--- config.mk ---
export PLATFORM = ihp-sg13g2
export DESIGN_NAME = fetch_unit_flat
export DESIGN_NICKNAME = d
export VERILOG_FILES = /design/src/rtl/fetch_unit_if.sv /design/src/rtl/fetch_unit.sv /design/src/flat_wrapper.sv
export SDC_FILE = /design/constraint.sdc
export NUM_CORES = 1
export LEC_CHECK = 0
export BUFFER_PORTS_ARGS = -buffer_cell sg13g2_buf_2
export CORE_ASPECT_RATIO = 0.75
export CORE_MARGIN = 20
export CORE_UTILIZATION = 55
export CTS_BUF_LIST = sg13g2_buf_2 sg13g2_buf_4 sg13g2_buf_8
export CTS_CLUSTER_SIZE = 7
export DETAILED_ROUTE_END_ITERATION = 16
export GPL_TIMING_DRIVEN = 0
export PLACE_DENSITY = 0.8
export SETUP_SLACK_MARGIN = 0.1
export SYNTH_ARGS = -nofsm -noshare
export SYNTH_HDL_FRONTEND = slang
export SYNTH_SLANG_ARGS = --single-unit
--- constraint.sdc ---
create_clock -name Clk -period 2.5 [get_ports Clk]
set_input_delay 0.375 -clock Clk [delete_from_list [all_inputs] [get_ports Clk]]
set_output_delay 0.375 -clock Clk [all_outputs]
set_load 0.05 [all_outputs]
--- src/rtl/fetch_unit_if.sv ---
// Fetch unit control/status bundle.
// The core drives the inputs; the fetch unit drives the PC and status.
interface fetch_unit_if #(
  parameter int PC_W  = 10,
  parameter int CNT_W = 16
);
  logic             Start;
  logic [PC_W-1:0]  StartAddr;
  logic             Stall;
  logic             ConditionalJump;
  logic             BranchAbsOrRel;
  logic [1:0]       BranchConditions;
  logic [7:0]       Target;
  logic             ZeroFlag;
  logic             NegFlag;
  logic             Ack;
  logic [PC_W-1:0]  ProgCtr;
  logic             Running;
  logic             Done;
  logic             BranchTaken;
  logic [CNT_W-1:0] InstrCount;

  modport master (
    output Start, StartAddr, Stall,
    output ConditionalJump, BranchAbsOrRel,
    output BranchConditions, Target,
    output ZeroFlag, NegFlag, Ack,
    input  ProgCtr, Running, Done,
    input  BranchTaken, InstrCount
  );

  modport slave (
    input  Start, StartAddr, Stall,
    input  ConditionalJump, BranchAbsOrRel,
    input  BranchConditions, Target,
    input  ZeroFlag, NegFlag, Ack,
    output ProgCtr, Running, Done,
    output BranchTaken, InstrCount
  );
endinterface

--- src/rtl/fetch_unit.sv ---
// Program counter sequencer: IDLE/RUN/HALT with branches,
// stall, halt acknowledge and a saturating retired count.
module fetch_unit #(
  parameter int PC_W  = 10,
  parameter int CNT_W = 16
) (
  input  logic         Clk,
  input  logic         ResetN,
  fetch_unit_if.slave  bus
);

  typedef enum logic [1:0] {
    IDLE = 2'd0,
    RUN  = 2'd1,
    HALT = 2'd2
  } state_e;

  state_e           state_q, state_d;
  logic [PC_W-1:0]  pc_q, pc_d;
  logic [CNT_W-1:0] cnt_q, cnt_d;
  logic             bt_q, bt_d;

  logic             cond;
  logic             taken;
  logic [PC_W-1:0]  tgt_abs;
  logic [PC_W-1:0]  tgt_rel;
  logic [CNT_W-1:0] cnt_inc;

  always_comb begin
    cond = 1'b0;
    unique case (bus.BranchConditions)
      2'b00: cond = 1'b1;
      2'b01: cond = bus.ZeroFlag;
      2'b10: cond = ~bus.ZeroFlag;
      2'b11: cond = bus.NegFlag;
    endcase
  end

  assign taken   = bus.ConditionalJump & cond;
  assign tgt_abs = {{(PC_W-8){1'b0}}, bus.Target};
  assign tgt_rel = pc_q
                 + {{(PC_W-8){bus.Target[7]}},
                    bus.Target};

  // Counter sticks at all-ones instead of wrapping
  assign cnt_inc = (cnt_q == {CNT_W{1'b1}})
                 ? cnt_q
                 : cnt_q + 1'b1;

  always_comb begin
    state_d = state_q;
    pc_d    = pc_q;
    cnt_d   = cnt_q;
    bt_d    = 1'b0;
    unique case (state_q)
      IDLE, HALT: begin
        if (bus.Start) begin
          pc_d    = bus.StartAddr;
          cnt_d   = '0;
          state_d = RUN;
        end
      end
      RUN: begin
        if (bus.Stall) begin
          bt_d = bt_q;
        end else begin
          cnt_d = cnt_inc;
          bt_d  = taken;
          if (bus.Ack) begin
            state_d = HALT;
          end else if (taken) begin
            pc_d = bus.BranchAbsOrRel
                 ? tgt_rel
                 : tgt_abs;
          end else begin
            pc_d = pc_q + 1'b1;
          end
        end
      end
      default: state_d = IDLE;
    endcase
  end

  always_ff @(posedge Clk or negedge ResetN) begin
    if (!ResetN) begin
      state_q <= IDLE;
      pc_q    <= '0;
      cnt_q   <= '0;
      bt_q    <= 1'b0;
    end else begin
      state_q <= state_d;
      pc_q    <= pc_d;
      cnt_q   <= cnt_d;
      bt_q    <= bt_d;
    end
  end

  assign bus.ProgCtr     = pc_q;
  assign bus.InstrCount  = cnt_q;
  assign bus.BranchTaken = bt_q;
  assign bus.Running     = (state_q == RUN);
  assign bus.Done        = (state_q == HALT);

endmodule

--- src/flat_wrapper.sv ---
// flat-port wrapper written by rule: the top's interface ports become plain ports
module fetch_unit_flat 
#(
  parameter int PC_W  = 10,
  parameter int CNT_W = 16
)
  (Clk, ResetN, bus_Start, bus_StartAddr, bus_Stall, bus_ConditionalJump, bus_BranchAbsOrRel, bus_BranchConditions, bus_Target, bus_ZeroFlag, bus_NegFlag, bus_Ack, bus_ProgCtr, bus_Running, bus_Done, bus_BranchTaken, bus_InstrCount);
  fetch_unit_if #(.PC_W(PC_W), .CNT_W(CNT_W)) bus_i ();
  input  logic Clk;
  input  logic ResetN;
  input wire logic [$bits(bus_i.Start)-1:0] bus_Start;
  input wire logic [$bits(bus_i.StartAddr)-1:0] bus_StartAddr;
  input wire logic [$bits(bus_i.Stall)-1:0] bus_Stall;
  input wire logic [$bits(bus_i.ConditionalJump)-1:0] bus_ConditionalJump;
  input wire logic [$bits(bus_i.BranchAbsOrRel)-1:0] bus_BranchAbsOrRel;
  input wire logic [$bits(bus_i.BranchConditions)-1:0] bus_BranchConditions;
  input wire logic [$bits(bus_i.Target)-1:0] bus_Target;
  input wire logic [$bits(bus_i.ZeroFlag)-1:0] bus_ZeroFlag;
  input wire logic [$bits(bus_i.NegFlag)-1:0] bus_NegFlag;
  input wire logic [$bits(bus_i.Ack)-1:0] bus_Ack;
  output wire logic [$bits(bus_i.ProgCtr)-1:0] bus_ProgCtr;
  output wire logic [$bits(bus_i.Running)-1:0] bus_Running;
  output wire logic [$bits(bus_i.Done)-1:0] bus_Done;
  output wire logic [$bits(bus_i.BranchTaken)-1:0] bus_BranchTaken;
  output wire logic [$bits(bus_i.InstrCount)-1:0] bus_InstrCount;
  assign bus_i.Start = bus_Start;
  assign bus_i.StartAddr = bus_StartAddr;
  assign bus_i.Stall = bus_Stall;
  assign bus_i.ConditionalJump = bus_ConditionalJump;
  assign bus_i.BranchAbsOrRel = bus_BranchAbsOrRel;
  assign bus_i.BranchConditions = bus_BranchConditions;
  assign bus_i.Target = bus_Target;
  assign bus_i.ZeroFlag = bus_ZeroFlag;
  assign bus_i.NegFlag = bus_NegFlag;
  assign bus_i.Ack = bus_Ack;
  assign bus_ProgCtr = bus_i.ProgCtr;
  assign bus_Running = bus_i.Running;
  assign bus_Done = bus_i.Done;
  assign bus_BranchTaken = bus_i.BranchTaken;
  assign bus_InstrCount = bus_i.InstrCount;
  fetch_unit #(.PC_W(PC_W), .CNT_W(CNT_W)) u_core (.Clk(Clk), .ResetN(ResetN), .bus(bus_i));
endmodule
### Word level (Yosys, flattened, before mapping)

Index checks and enable logic that the tools add are counted.

| word-level totals | value |
|---|---|
| bits in registers | 29 |
| bits of input ports | 29 |
| output and inout bits | 29 |

| cells by class | value |
|---|---|
| add/subtract/negate cells | 3 |
| equality and inequality tests | 11 |
| mux-type cells | 17 |
| bitwise gates (word level) | 2 |
| reductions and logical operators | 7 |

Operators by type and width:

| operator | number |
|---|---|
| 2-to-1 mux 10 bit | 5 |
| 2-to-1 mux 16 bit | 3 |
| one-hot mux 16 bit (2 select lines) | 1 |
| one-hot mux 10 bit (2 select lines) | 1 |
| adder 16 x 1 -> 16 bit, second input constant | 1 |
| equality test 16 bit, second input constant | 1 |
| adder 10 x 1 -> 10 bit, second input constant | 1 |
| adder 10 bit | 1 |
| != test 2 bit, second input constant | 5 |
| AND reduction 4 bit | 2 |
| equality test 2 bit, second input constant | 3 |
| 2-to-1 mux 2 bit | 3 |
| equality test 2 x 1 -> 1 bit, second input constant | 2 |
| logical NOT 2 bit | 2 |
| one-hot mux 1 bit (4 select lines) | 1 |
| one-hot mux 2 bit (2 select lines) | 1 |
| AND reduction 3 bit | 1 |
| 2-to-1 mux 1 bit | 2 |
| nonzero test 2 bit | 1 |
| OR reduction 2 bit | 1 |
| AND 1 bit | 1 |
| inverter 1 bit | 1 |

### Logic depth before layout (Yosys ltp)

Gate-level depths: netlist of the first run.

| logic depth | value |
|---|---|
| depth in word-level cells | 7 |
| gate-level depth with buffers | 10 |
| mapped depth without buffers | 7 |

### Worst setup path after synthesis of the first run

No wires, ideal clock.

| timing path | value |
|---|---|
| kind | register -> register |
| start point | reg u_core.cnt_q[0], in the netlist u_core.bus.InstrCount[0] |
| end point | reg u_core.cnt_q[15], in the netlist u_core.bus.InstrCount[15] |
| library setup time | 0.122 ns |
| arrival | 1.355 ns |
| data required time | 2.378 ns |
| path slack | 1.023 ns |
| stages on the path, launching flop included | 7 |
| path buffers | 0 |
| period minus slack after synthesis | 1.477 ns |
| path through | dfrbpq_1 nand4_1 nor4_2 nand4_1 nor3_2 a21oi_1 nor2_2 |

| between the ends | value |
|---|---|
| longest elaborated chain between the ends | 4 |

Ends and longest elaborated chain:

| item | line | text |
|---|---|---|
| start, declared | fetch_unit.sv:20 | `logic [CNT_W-1:0] cnt_q, cnt_d;` |
| start signal, assigned | fetch_unit.sv:93 | `cnt_q <= cnt_d;` |
| adder 16 x 1 -> 16 bit | fetch_unit.sv:48 | `: cnt_q + 1'b1;` |
| 2-to-1 mux 16 bit | fetch_unit.sv:47 | `? cnt_q` |
| 2-to-1 mux 16 bit | fetch_unit.sv:64 | `if (bus.Stall) begin` |
| one-hot mux 16 bit (2 select lines) | fetch_unit.sv:55 | `unique case (state_q)` |

Several ways; a longest one is shown, not always the timed one. The select of a mux whose other input is x is not followed.
A chain may end at the register's enable or synchronous reset.

### Worst setup path after layout of the first run

| timing path | value |
|---|---|
| start point | reg u_core.state_q[0] |
| end point | reg u_core.cnt_q[7], in the netlist u_core.bus.InstrCount[7] |

| between the ends | value |
|---|---|
| longest elaborated chain between the ends | 4 |

Ends and longest elaborated chain:

| item | line | text |
|---|---|---|
| start, declared | fetch_unit.sv:18 | `state_e state_q, state_d;` |
| start signal, assigned | fetch_unit.sv:91 | `state_q <= state_d;` |
| equality test 2 bit / logical NOT 2 bit (equally long branches) | fetch_unit.sv:55 |  |
| OR reduction 2 bit | fetch_unit.sv:55 |  |
| != test 2 bit (no line) / nonzero test 2 bit (equally long branches) | - |  |
| AND reduction 4 bit (no line) | - |  |

Several ways; a longest one is shown, not always the timed one.

==> impl_metrics.toml, run 1 <==
[run_status]
status = "finished clean"

[clock_network]
cts_setup_buffers = 0
cts_made_buffers = 9
clock_sinks = 29
ctsHoldBuffers = 0
clockRootBuffer = "buf_4"
tritoncts = "built"
cts_buffer_depth = 2
cts_resized = 0
clk_latency_ps = 220
clk_pin_slew_ps = 40
htree_levels = 3

[critical_path]
path_buf_inv = 8
path_depth = 14
cp_common_cell = "buf_1"
cpMaxStageDelayCell = "dfrbpq_1"
required_ps = 2590
critical_path.startpoint_type = "register"
crit_path_start = "u_core.state_q[0]$_DFFE_PN0P_"
critPathTopFamily = "buffers and inverters"
endpoint_kind = "register"
crit_end = "u_core.bus.InstrCount[7]$_DFFE_PN0P_"
rr_worst_depth = 14
worstPathMaxFanout = 8
critical_path_class = "reg2reg"
cpPeakStageDelay_ps = 210
crit_arrival_ps = 2150
reg2reg_to = "u_core.bus.InstrCount[7]$_DFFE_PN0P_"
rrSetupSlack_ps = 440
path_cells = "nand2b_1 -> buf_2 -> buf_1 -> inv_8 -> buf_1 -> nand2b_2 -> a22oi_1 -> buf_4 -> buf_1 -> and2_1 -> buf_4 -> buf_1 -> nand3_1 -> o21ai_1"
r2r_start = "u_core.state_q[0]$_DFFE_PN0P_"

[global_route]
antenna_found_initial = 0
grtUsageTotal = 0.0956
grt_max_degree = 9
grt_pass1_wl_mm = 19.0
grt_pass1_vias = 2989
overflow = 0

[route]
vias = 3050
ant_nets = 0
dr.pass1.iters = 4
drc = 0
routed_via_density = 6.73
drtIter0Drc = 214
drt-wirelength-per-cell_microns = 26.4
wl_mm = 12.0

[layout]
seq_area_sq_um = 1420
multi_input_area_sq_um = 2930
nets = 481
fill_cells = 442
areaGrowthSynthToFinish_pct = 17.6
layout-drive-gt1-share = 0.192
final_common_cell = "buf_2"
antennaDiodeCount = 0
final_cell_mix = "buf_2 (60), o21ai_1 (54), nand2_1 (45)"

[yosys]
synth.avg_cell_area_sq_um = 12.9
syn_area_sq_um = 4670
syn_nets = 391
syn_inst = 362
ys_types = 36
synth.yosys.seq_area_share = 0.304
synth_ff_type = "dfrbpq_1"
ys_ff_latch = 29
yosys_warnings = 1

[timing]
worst-slew-pin-transition_ps = 418
grt_setup_unrepaired = "false"
finalCriticalPeriod_ps = 2060
period_share = 0.825
drv_fanout = 0
finalHoldViolCount = 0
setup_tns_ps = 0
maxSlewViolCount = 0
max_freq_mhz = 485
finalClockSkew_ps = 5.80
maxSlewHeadroom = 0.833
finalSetupViolCount = 0

[floorplan]
core_sq_um = 8020
taps = 0
die_x_microns = 146
die_area_sq_um = 17500
io_pins = 58
start_util = 0.582
dieHeight_microns = 120
row_count = 20

[power]
p_leak_nw = 180
peakVddDrop_mv = 4.38
power_density_nw_per_um2 = 418
power_mw = 2.30

[place]
port_buffers = 56
gp_congestion = 0.517
dp_hpwl_mm = 9.54

[run]
maxCapViolCount = 0

[worst_hold_path]
hp-class = "reg2reg"
[final cells by class]
class / instances / share of cell area
multi-input cells: 294 / 0.533
flip-flops and latches: 29 / 0.259
clock buffers: 9 / 0.0238
clock inverters: 3 / 0.00297
inverters: 18 / 0.0202
plain buffers: 21 / 0.0383
repair buffers: 79 / 0.123
[cells by family (layout without fill, tap and decap cells)]
logic type	count (synthesis)	count (layout)	synth area share
flip-flops	29	29	0.304
AO/OA/AOI/OAI	109	109	0.232
AND/OR/NAND/NOR	167	167	0.333
multiplexers	7	7	0.0272
XOR/XNOR	11	11	0.0342
buffers and inverters	39	130	0.0688
[worst min path at each step]
stage | start | endpoint | slack, ps | cells after the start
floorplan | u_core.state_q[0]$_DFFE_PN0P_ | u_core.state_q[0]$_DFFE_PN0P_ | 370 | 2
global placement | u_core.bus.InstrCount[8]$_DFFE_PN0P_ | u_core.bus.InstrCount[8]$_DFFE_PN0P_ | 300 | 2
detailed placement | u_core.bus.InstrCount[13]$_DFFE_PN0P_ | u_core.bus.InstrCount[13]$_DFFE_PN0P_ | 300 | 2
CTS | u_core.bus.InstrCount[13]$_DFFE_PN0P_ | u_core.bus.InstrCount[13]$_DFFE_PN0P_ | 310 | 2
global route | u_core.bus.InstrCount[13]$_DFFE_PN0P_ | u_core.bus.InstrCount[13]$_DFFE_PN0P_ | 340 | 2
finish | u_core.bus.InstrCount[15]$_DFFE_PN0P_ | u_core.bus.InstrCount[15]$_DFFE_PN0P_ | 320 | 2
[layer usage]
| layer | share of wire | vias to the layer above | global-route usage | wire length, microns |
|---|---|---|---|---|
| Metal5 | 0.0051 | - | 0.00101 | 61 |
| Metal4 | 0.049 | 6 | 0.000813 | 592 |
| Metal3 | 0.48 | 118 | 0.162 | 5730 |
| Metal2 | 0.47 | 1422 | 0.228 | 5600 |
| Metal1 | - | 1504 | - | - |
[cell usage after synthesis (all sizes together), types with 8 or more instances]
master  count  area share
o21ai      54        0.10
nor4       11       0.033
inv        18       0.024
dfrbpq     29        0.30
nor3       12       0.025
a21oi      27       0.052
nand2b      8       0.017
a22oi       9       0.021
nand2      45       0.070
buf        21       0.045
a21o       13       0.035
nand3      25       0.049
nor2       25       0.040
[worst reg2reg max path, stage delays in order, from the launching register on]
cell and delay, ps:
dfrbpq_1 210, nand2b_1 60, buf_2 80, buf_1 190, inv_8 50, buf_1 180
nand2b_2 140, a22oi_1 120, buf_4 120, buf_1 180, and2_1 140, buf_4 90
buf_1 170, nand3_1 120, o21ai_1 100
[through the flow]
stage	hold slack [ps]	worst slack, ps	utilization	instances	area [sq um]
2_1_floorplan	374	1020	-	362	4670
3_3_place_gp	296	795	0.645	418	5180
3_5_place_dp	300	503	0.666	441	5340
4_1_cts	311	458	0.685	453	5490
5_1_grt	337	320	0.685	453	5490
6_report	316	439	0.685	453	5490
[state kept, by name, summed over array words and instances, names as in the netlist]
| name | flops |
|---|---|
| u_core.bus.BranchTaken | 1 |
| u_core.bus.InstrCount | 16 |
| u_core.bus.ProgCtr | 10 |
| u_core.state_q | 2 |
[report_power, final]
| part | internal [mW] | switching, mW | total, mW |
|---|---|---|---|
| clock network | 0.135 | 0.120 | 0.255 |
| registers | 0.772 | 0.0845 | 0.856 |
| logic | 0.412 | 0.772 | 1.18 |
(Power assumes the default switching activity.)
==> run 2, diff against run 1 <==
--- a/config.mk
+++ b/config.mk
@@ -5,6 +5,7 @@
 export SDC_FILE = /design/constraint.sdc
 export NUM_CORES = 1
 export LEC_CHECK = 0
+export ABC_AREA = 1
 export BUFFER_PORTS_ARGS = -buffer_cell sg13g2_buf_2
 export CORE_ASPECT_RATIO = 0.75
 export CORE_MARGIN = 20
@@ -13,7 +14,7 @@
 export CTS_CLUSTER_SIZE = 7
 export DETAILED_ROUTE_END_ITERATION = 16
 export GPL_TIMING_DRIVEN = 0
-export PLACE_DENSITY = 0.8
+export PLACE_DENSITY = 0.82
 export SETUP_SLACK_MARGIN = 0.1
 export SYNTH_ARGS = -nofsm -noshare
 export SYNTH_HDL_FRONTEND = slang
==> constraint.sdc (replaced) <==
create_clock -name Clk -period 2.1 [get_ports Clk]
set_input_delay 0.315 -clock Clk [delete_from_list [all_inputs] [get_ports Clk]]
set_output_delay 0.315 -clock Clk [all_outputs]
set_load 0.05 [all_outputs]
==> run 2 against run 1 <==
Compared with the run above:
- via count decreased by 30%
- power increased by 21%
- clock skew decreased by 0.89 ps
- first-iteration DRC count decreased by 62%
- sequential power increased by 29%
- largest power group unchanged
- utilization increased by 1.3 points
- register-to-register slack got worse by 150 ps
- final cell count decreased by 18%
- critical path type unchanged
==> impl_metrics.toml, run 2 <==
[timing]
finalHoldViolCount = 0
worst-slew-pin-transition_ps = 287
period_share = 0.861
maxSlewViolCount = 0
grt_setup_unrepaired = "false"
drv_fanout = 0
setup_tns_ps = 0
maxSlewHeadroom = 0.886
finalClockSkew_ps = 4.91
hold_slack_ps = 314
finalSetupViolCount = 0
max_freq_mhz = 553
finalCriticalPeriod_ps = 1810

[floorplan]
core_sq_um = 6430
taps = 0
die_x_microns = 135
io_pins = 58
die_area_sq_um = 15100
row_count = 18
dieHeight_microns = 111
start_util = 0.581

[critical_path]
crit_arrival_ps = 1880
rrSetupSlack_ps = 290
reg2reg_to = "u_core.bus.ProgCtr[7]$_DFFE_PN0P_"
critical_path_class = "reg2reg"
crit_path_start = "u_core.state_q[0]$_DFFE_PN0P_"
rr_worst_depth = 13
endpoint_kind = "register"
critical_path.startpoint_type = "register"
required_ps = 2170
worstPathMaxFanout = 8
r2r_start = "u_core.state_q[0]$_DFFE_PN0P_"

[worst_hold_path]
holdPathStages = 2
hp-class = "reg2reg"
hp-start = "u_core.bus.InstrCount[12]$_DFFE_PN0P_"
hold_end = "u_core.bus.InstrCount[12]$_DFFE_PN0P_"

[place]
gp_congestion = 0.505
dp_hpwl_mm = 7.01
port_buffers = 57
place_area_sq_um = 4340

[layout]
final_cell_mix = "buf_2 (59), nand2_1 (51), inv_1 (40)"
largest_reg_flops = 16
areaGrowthSynthToFinish_pct = 20.2
final_common_cell = "buf_2"
fin_util = 0.698
final_area_sq_um = 4490
layout-drive-gt1-share = 0.235
antennaDiodeCount = 0
nets = 398

[clock_network]
tritoncts = "built"
cts_made_buffers = 9
clk_pin_slew_ps = 40
clk_latency_ps = 210
htree_levels = 3
clock_sinks = 29
clockRootBuffer = "buf_4"
ctsHoldBuffers = 0
cts_buffer_depth = 2

[global_route]
grt_max_degree = 9
grt_pass1_wl_mm = 13.7
grt_pass1_vias = 2186
overflow = 0
antenna_found_initial = 0
grtUsageTotal = 0.0820

[yosys]
syn_area_sq_um = 3740
ys_top_cells_by_count = "nand2_1 (51), inv_1 (37), dfrbpq_1 (29), o21ai_1 (28), nor2_1 (24)"
synth.most_common_cell = "nand2_1"
synth.yosys.seq_area_share = 0.380
synth_area_leader_cell = "dfrbpq_1"
syn_inst = 289
synth.avg_cell_area_sq_um = 12.9
synth.top_cell.area_share = 0.380
yosys_warnings = 1
ys_ff_latch = 29
syn_nets = 318
synth_area_leaders = "dfrbpq_1 (38%), nand2_1 (9.9%), o21ai_1 (6.8%), xnor2_1 (6.2%), a21oi_1 (5.6%)"
ys_types = 28
synth_ff_type = "dfrbpq_1"

[route]
routed_via_density = 5.77
ant_nets = 0
drt-wirelength-per-cell_microns = 23.0
wl_mm = 8.50
metal2_length_mm = 4.49
dr.pass1.iters = 4
wl_metal3_mm = 3.77
wl_metal4_microns = 202
drc = 0
vias = 2134
drtIter0Drc = 82

[power]
power_density_nw_per_um2 = 618
peakVddDrop_mv = 7.23
p_leak_nw = 143

[run_status]
status = "finished clean"

[run]
maxCapViolCount = 0
run 2: changes by cell type after synthesis, moves of 8 or more:
cell,previous run,this run
a21o_1,13,3
xnor2_1,6,16
nor4_1,8,0
o21ai_1,54,28
inv_1,17,37
nand3_1,25,12
run 2: final cells by class:
cell class / instances / area, sq um
multi-input cells: 216 / 2040
fillers: 338 / 1940
flip-flops and latches: 29 / 1420
repair buffers: 69 / 608
inverters: 38 / 212
clock buffers: 9 / 131
plain buffers: 6 / 59.9
clock inverters: 3 / 16.3
run 2: worst max path at each step:
stage | endpoint | slack (ps) | depth (start not counted)
3_5_place_dp | u_core.bus.InstrCount[7]$_DFFE_PN0P_ | 260 | 17
6_report | u_core.bus.ProgCtr[7]$_DFFE_PN0P_ | 290 | 13
4_1_cts | u_core.bus.InstrCount[1]$_DFFE_PN0P_ | 250 | 16
3_3_place_gp | u_core.bus.ProgCtr[9]$_DFFE_PN0P_ | 390 | 17
5_1_grt | u_core.bus.ProgCtr[7]$_DFFE_PN0P_ | 130 | 13
2_1_floorplan | u_core.bus.InstrCount[7]$_DFFE_PN0P_ | 440 | 16
run 2: logic make-up after synthesis:
logic type	count (synthesis)	share of synthesized area
AND/OR/NAND/NOR	131	0.298
AO/OA/AOI/OAI	64	0.166
buffers and inverters	44	0.0729
flip-flops	29	0.380
XOR/XNOR	20	0.0777
multiplexers	1	0.00486
run 2: layer usage:
layer   up-vias  track usage  part of all wire
Metal5        -            0            0.0038
Metal3       47        0.134              0.44
Metal1     1130            -                 -
Metal2      951        0.202              0.53
Metal4        6            0             0.024
run 2: critical path, cell delays in order (launching register included):
cell and delay, ps:
dfrbpq_1 240, inv_1 60, nor2_2 180, nand2_1 130, o21ai_1 90, a21oi_1 90
inv_1 80, a21oi_2 50, buf_1 160, inv_1 80, buf_1 110, buf_1 200
nor3_1 100, a22oi_1 110
run 2: per-stage QoR:
stage | total power [mW] | cells | worst slack [ps]
final | 2.78 | 370 | 292
after global routing | 2.96 | 370 | 131
after CTS | 2.77 | 370 | 254
after detailed placement | 2.47 | 358 | 265
after global placement | 2.38 | 346 | 392
after floorplan | 2.07 | 289 | 440
run 2: what timing repair did:
| action | in CTS | in global routing |
|---|---|---|
| endpoints found under the setup margin | 0 | 2 |
| resized for setup | 0 | 2 |
| setup buffers | 0 | 0 |
run 2: power by group:
part | switching (mW) | internal, mW | total (mW)
combinational | 0.903 | 0.475 | 1.38
clock | 0.137 | 0.161 | 0.297
sequential | 0.120 | 0.982 | 1.10
total | 1.16 | 1.62 | 2.78
